--- config.mk ---
export PLATFORM = asap7
export DESIGN_NAME = jpeg_mcu_block_sequencer
export DESIGN_NICKNAME = d
export VERILOG_FILES = /design/src/rtl/jpeg_mcu_block_sequencer.sv
export SDC_FILE = /design/constraint.sdc
export NUM_CORES = 2
export LEC_CHECK = 0
export ABC_CLOCK_PERIOD_IN_PS = 360
export BUFFER_PORTS_ARGS = -buffer_cell BUFx4_ASAP7_75t_R
export CAP_MARGIN = 20
export CORE_MARGIN = 1
export CORE_UTILIZATION = 65
export CORNER = BC
export CTS_BUF_LIST = BUFx2_ASAP7_75t_R
export DETAILED_ROUTE_END_ITERATION = 7
export HOLD_SLACK_MARGIN = 2.0
export PLACE_DENSITY_LB_ADDON = 0.3
export REMOVE_ABC_BUFFERS = 1
export SLEW_MARGIN = 0
export SYNTH_ARGS = -nofsm -noshare
export SYNTH_HDL_FRONTEND = slang
export SYNTH_SLANG_ARGS = --single-unit
export TNS_END_PERCENT = 1
--- constraint.sdc ---
# times in ps, capacitances in fF
create_clock -name clock -period 360 [get_ports clock]
set_input_delay 36 -clock clock [delete_from_list [all_inputs] [get_ports clock]]
set_output_delay 36 -clock clock [all_outputs]
set_load 10 [all_outputs]
--- src/rtl/jpeg_mcu_block_sequencer.sv ---
// Ping-pong 8x8 block buffer that turns NUM_CH-wide raster pixels into a
// channel-serial sample stream (all of ch0, then ch1, ...) for one shared
// JPEG encoder core. Gray blocks emit only channel 0.
module jpeg_mcu_block_sequencer #(
  parameter int NUM_CH      = 3,
  parameter int DATA_W      = 8,
  parameter int LEVEL_SHIFT = 1
) (
  input  logic                     clock,
  input  logic                     reset,
  input  logic                     in_valid,
  output logic                     in_ready,
  input  logic [NUM_CH*DATA_W-1:0] in_data,
  input  logic                     in_last,
  input  logic                     gray_mode,
  output logic                     out_valid,
  input  logic                     out_ready,
  output logic [DATA_W-1:0]        out_data,
  output logic [1:0]               out_ch,
  output logic                     out_first,
  output logic                     out_last,
  output logic                     out_mcu_last,
  output logic                     err_framing
);

  typedef enum logic {
    RD_IDLE,
    RD_EMIT
  } rd_state_t;

  localparam logic [1:0]        LAST_CH    = 2'(NUM_CH - 1);
  localparam logic [DATA_W-1:0] SHIFT_MASK =
    (LEVEL_SHIFT != 0) ? (DATA_W'(1) << (DATA_W - 1)) : '0;

  logic [DATA_W-1:0] mem [2][NUM_CH][64];

  logic [1:0] full_q, full_d;
  logic [1:0] gray_q, gray_d;
  logic       wr_bank_q, wr_bank_d;
  logic       rd_bank_q, rd_bank_d;
  logic [5:0] wr_idx_q, wr_idx_d;
  logic [5:0] rd_idx_q, rd_idx_d;
  logic [1:0] rd_ch_q, rd_ch_d;
  logic       gray_cur_q, gray_cur_d;
  logic       err_q, err_d;
  rd_state_t  rd_state_q, rd_state_d;

  logic              in_acc;
  logic              rd_acc;
  logic [1:0]        last_ch;
  logic [DATA_W-1:0] sample;

  assign in_ready = !full_q[wr_bank_q];
  assign in_acc   = in_valid && in_ready;
  assign rd_acc   = out_valid && out_ready;
  assign last_ch  = gray_q[rd_bank_q] ? 2'd0 : LAST_CH;

  // Pixel storage: every channel of an accepted pixel lands at wr_idx.
  // NOTE: the sample array has no reset; the full flags gate every read, so
  // stale contents are never observable and the flops stay reset-free.
  always_ff @(posedge clock) begin
    if (in_acc) begin
      for (int c = 0; c < NUM_CH; c++) begin
        mem[wr_bank_q][c][wr_idx_q] <= in_data[c*DATA_W +: DATA_W];
      end
    end
  end

  // Control state register with synchronous reset.
  // NOTE: non-blocking assignments here so every register samples the
  // pre-edge values computed by the next-state logic, regardless of order.
  always_ff @(posedge clock) begin
    if (reset) begin
      full_q     <= '0;
      gray_q     <= '0;
      wr_bank_q  <= 1'b0;
      rd_bank_q  <= 1'b0;
      wr_idx_q   <= '0;
      rd_idx_q   <= '0;
      rd_ch_q    <= '0;
      gray_cur_q <= 1'b0;
      err_q      <= 1'b0;
      rd_state_q <= RD_IDLE;
    end else begin
      full_q     <= full_d;
      gray_q     <= gray_d;
      wr_bank_q  <= wr_bank_d;
      rd_bank_q  <= rd_bank_d;
      wr_idx_q   <= wr_idx_d;
      rd_idx_q   <= rd_idx_d;
      rd_ch_q    <= rd_ch_d;
      gray_cur_q <= gray_cur_d;
      err_q      <= err_d;
      rd_state_q <= rd_state_d;
    end
  end

  // Next-state logic for the write counter, bank flags and read walker.
  always_comb begin
    // NOTE: every variable gets its hold value first so no path leaves one
    // unassigned, which would otherwise infer a latch.
    full_d     = full_q;
    gray_d     = gray_q;
    wr_bank_d  = wr_bank_q;
    rd_bank_d  = rd_bank_q;
    wr_idx_d   = wr_idx_q;
    rd_idx_d   = rd_idx_q;
    rd_ch_d    = rd_ch_q;
    gray_cur_d = gray_cur_q;
    err_d      = 1'b0;

    if (in_acc) begin
      if (wr_idx_q == 6'd63) begin
        // Block complete; a missing in_last is flagged but not fatal.
        full_d[wr_bank_q] = 1'b1;
        gray_d[wr_bank_q] = gray_cur_q;
        wr_bank_d         = !wr_bank_q;
        wr_idx_d          = '0;
        err_d             = !in_last;
      end else if (in_last) begin
        // Early in_last: drop the partial block, bank stays empty.
        wr_idx_d = '0;
        err_d    = 1'b1;
      end else begin
        if (wr_idx_q == 6'd0) gray_cur_d = gray_mode;
        wr_idx_d = wr_idx_q + 6'd1;
      end
    end

    // Write only sets a flag on an empty bank and read only clears a full
    // one, so the two updates can never target the same bit in one cycle.
    if (rd_acc) begin
      if (rd_idx_q == 6'd63) begin
        rd_idx_d = '0;
        if (rd_ch_q == last_ch) begin
          full_d[rd_bank_q] = 1'b0;
          rd_bank_d         = !rd_bank_q;
          rd_ch_d           = '0;
        end else begin
          rd_ch_d = rd_ch_q + 2'd1;
        end
      end else begin
        rd_idx_d = rd_idx_q + 6'd1;
      end
    end

    // Registered mirror of full[rd_bank] so out_valid has no extra latency.
    rd_state_d = full_d[rd_bank_d] ? RD_EMIT : RD_IDLE;
  end

  // Output stage: combinational read mux plus per-sample framing flags.
  always_comb begin
    sample       = mem[rd_bank_q][rd_ch_q][rd_idx_q];
    out_valid    = (rd_state_q == RD_EMIT);
    out_data     = out_valid ? (sample ^ SHIFT_MASK) : '0;
    out_ch       = rd_ch_q;
    out_first    = out_valid && (rd_idx_q == 6'd0);
    out_last     = out_valid && (rd_idx_q == 6'd63);
    out_mcu_last = out_last && (rd_ch_q == last_ch);
    err_framing  = err_q;
  end

endmodule

Word level (Yosys, flattened, before mapping)
Memory sizes are Yosys's and may differ from the RTL's. A register that Yosys moved wholly into a read port is not among the register bits.
Cells that the tools add are included.

word-level totals
  register bits after elaboration = 23
  output and inout bits = 16
  memories kept = 1
  word-level logic and storage cells = 93
  memory bits (writable) = 3072
  input bits = 30

memories
  memory  depth  width  rd ports  clocked after memory_dff  wr ports  RTL line  RTL
  mem     2      1536   1         1                         1         35        logic [DATA_W-1:0] mem [2][NUM_CH][64];

cells by class
  magnitude comparators = 9
  equality and inequality tests = 3
  reduce and logical (&&, ||, !) cells = 18
  add/subtract/negate cells = 3
  bitwise logic cells = 10
  multiplexer cells = 39

operators with widths
  kind                 count
  $mux 512             3
  $bmux 512 s2         1
  $bmux 8 s6           1
  $demux 8 s6          1
  $mux 8               4
  $mux 6               3
  $mux 1               16
  $ge 7x7->1 const B   2
  $mux 2               7
  $not 6->7            2
  $add 6x1->6 const B  2
  $eq 6x6->1 const B   2
  $logic_not 6->1      2
  $logic_and 1x1->1    8
  $lt 7x1->1 const B   1
  $lt 1x2->1 const B   3
  $logic_not 1->1      4
  $not 1->1            4
  $reduce_and 2->1     2
  $reduce_and 4->1     1
  $ge 3x3->1 const B   1
  $not 2->3            1
  $add 2x1->2 const B  1
  $and 2x2->2          1
  other kinds (7)      9

Logic depth before layout (Yosys ltp)
  depth after elaboration = 14
  depth in mapped cells = 14
  depth with buffers taken out = 9

Worst setup path before layout
No wires, ideal clock.

  path kind = register to output
  start = register rd_bank_q (netlist name)
  end = output port out_data[2]
  slack = 31.0 ps
  arrival time = 293.0 ps
  cell stages (with the launch flop) = 14
  buffers on the path = 5
  data required time = 324.0 ps
  cells stage by stage = DFFHQNx1 > BUFx6f > BUFx12f > BUFx4f > BUFx3 > BUFx2 > OA211x2 > NOR2x1 > AO32x1 > AOI22x1 > AOI21x1 > OR4x1 > OA211x2 > AOI211x1

RTL lines
  item       RTL line  RTL
  to (decl)  18        output logic [DATA_W-1:0] out_data,

==> flow_summary.ini <==
[route]
drc = 0
drtIter0Drc = 3881
drt_first_pass_iters = 5
wl_m4_um = 9753
vias = 146700
vias_per_cell = 8.574
wl_per_cell_um = 3.070
drtAntennaViolNets = 0
wl_m2_um = 16310
wl_um = 52510
wl_m3_um = 24490

[clock_network]
clk_pin_slew_ps = 21
cts_tree = done
numCtsBuffers = 534
insertion_delay_ps = 140
htree_num_levels = 6
cts.sinks = 3095
clock_path_buffers = 4
cts_root_buf = BUFx2

[yosys]
yosys.area.top_type = DFFHQNx1
ys_warn_count = 1
synth-main-ff-cell = DFFHQNx1
yosysSeqAreaShare = 0.4396
syn_area_per_cell_um2 = 0.1285
yosys.area.top_type_share = 0.4396
async_flop_share = 0
synth_cell_types = 43
syn-cell-area_mm2 = 0.002053
syn_inst = 15980
ys_top_cells_by_area = DFFHQNx1, AO21x1, NOR2x1, AND2x2, BUFx2
synth_seq_cells = 3095

[worst_setup_path]
r2r_cells = 8
r2r_start = wr_bank_q$_SDFFE_PP0P_
r2r_slack_ps = 27
r2r-end = mem[0][1535]$_DFFE_PP_
crit_end = out_data[6]
path_max_fanout = 23
worst_ep_required_time_ps = 324
path_class = reg -> out
start_kind = register
cp-end-kind = primary output
critical_path.startpoint = rd_bank_q$_SDFF_PP0_
crit_arrival_ps = 509

[global_routing]
grt_use_m4 = 0.05888
grt_pass1_wl_um = 75750
m3_usage = 0.3545
grt_max_degree = 56
overflow = 0
gr-usage-m2 = 0.4189
gr-max-usage-layer = M2
grt_pass1_vias = 127000
grt_util_all_layers = 0.1783

[floorplan]
die_area_mm2 = 0.003387
core-area_mm2 = 0.003139
initial_core_util = 0.6541
die_w_um = 58.20
die_h_um = 58.20
num_rows = 207
ios = 46

[place]
gp_congestion = 0.6082
io_buffers = 45
dp.cells = 15990
pre_cts_ws_ps = -67.49
dp_hpwl_um = 33030
place_area_mm2 = 0.002062

[timing]
setup_viol = 11
layout_setup_ws_ps = -184.8
relSlewSlack = -0.009185
fin_crit_sh = 1.513
hold_violations = 0
slew_violations = 8
clock.fmax_ghz = 1.836
fin_skew_ps = 13.33
worst_pin_slew_ps = 322.9
grt_setup_unrepaired = yes
fin_crit_ps = 544.8
whs_ps = 16.13

[flow_run]
drv_cap = 0

[cells_and_area]
layout.nets = 16190
final_cell_mix = AO21x1, DFFHQNx1, NOR2x1
fill_cells = 16000
regArea_um2 = 902.6
final_common_cell = AO21x1
multi_input_area_mm2 = 0.001014
antenna_cells = 0
design_area_mm2 = 0.002153
finalNonFillerCells = 17110
area_growth_syn_to_layout_pct = 4.848
drive_above_1_share = 0.2498

[pwr]
ir_worst_vdd_mv = 3.915
powerDensity_mw_per_mm2 = 10220
p_leak_nw = 1545
finalPower_mw = 22.00

[run_status]
outcome = finished, violations left
violations = slew limit, setup timing

[min_path]
min_path_type = in -> reg
[worst max-delay path, cell delays in order (launching register included)]
cell	delay [ps]
DFFHQNx3	55
BUFx12f	21
BUFx6f	17
BUFx6f	18
BUFx12f	16
OA211x2	31
OR3x1	20
AND5x1	20
OR3x1	30
AND3x1	18
OAI21x1	16
AND2x2	21
AOI211x1	30
BUFx5	35
[synth_stat cells (all sizes together) (15+ instances only)]
cell type,number
OR3,128
OA211,315
AO32,74
AOI21,73
OAI21,18
DFFHQN,3095
AND5,19
BUF,1645
AO21,4409
AOI22,69
OA21,117
AO221,461
AOI221,15
AND3,105
AND4,25
NOR2,3076
AND2,1439
OR2,32
NAND2,438
INV,309
AO22,50
[per-layer routing]
| metal | share of wire | vias to the layer above |
|---|---|---|
| M6 | 0.0014 | 4 |
| M4 | 0.19 | 1388 |
| M1 | - | 54270 |
| M7 | 0.000076 | - |
| M2 | 0.31 | 78490 |
| M5 | 0.036 | 70 |
| M3 | 0.47 | 12450 |
[how the worst min path moves through the flow]
stage                      startpoint                       end  cells after the start
2_1_floorplan                   reset  wr_idx_q[1]$_SDFFE_PP0P_                      1
3_3_place_gp   mem[0][1030]$_DFFE_PP_    mem[0][1030]$_DFFE_PP_                      1
3_5_place_dp   mem[0][1030]$_DFFE_PP_    mem[0][1030]$_DFFE_PP_                      1
4_1_cts                   in_data[22]     mem[0][118]$_DFFE_PP_                      8
5_1_grt                   in_data[23]     mem[0][455]$_DFFE_PP_                      7
6_report                  in_data[16]     mem[0][480]$_DFFE_PP_                      7
[report_power, final]
group	internal [mW]	switching [mW]
Combinational	0.545	0.574
Sequential	13.1	0.114
Clock	2.83	4.83
Total	16.5	5.52
[state kept, by name, indices dropped and copies added, names as in the netlist]
| signal | cells |
|---|---|
| err_framing | 1 |
| full_q | 2 |
| gray_cur_q | 1 |
| gray_q | 2 |
| mem | 3072 |
| out_ch | 2 |
| out_valid | 1 |
| rd_bank_q | 1 |
| rd_idx_q | 6 |
| wr_bank_q | 1 |
| wr_idx_q | 6 |
[cell families after synthesis]
logic type      synth area share
buf+inv                  0.06712
compound gates            0.2665
simple gates              0.2260
xor+xnor               0.0007812
flops                     0.4396
[stage by stage]
stage / util / setup TNS, ps
6_report: 0.6858 / -1582
5_1_grt: 0.6858 / -1831
4_1_cts: 0.6852 / -1689
3_5_place_dp: 0.6570 / -351.3
3_3_place_gp: 0.6570 / -357.0
2_1_floorplan: - / -250277
[repair_timing]
item / CTS / global route
cloned: 14 / 4
setup buffers: 34 / 2
pin swaps: 41 / 23
endpoints found under the hold margin: 2792 / 11
hold buffers: 195 / 4
endpoints found under the setup margin: 11 / 11
[layout make-up]
type	count	share of cell area
multi-input combinational	10930	0.4712
timing repair buffer	1283	0.06586
sequential	3095	0.4193
tap	623	0.008439
inverter	309	0.006482
clock buffer	757	0.02564
timing repair inverter	1	0.00005419
clock inverter	108	0.003021
(Power assumes the default switching activity.)
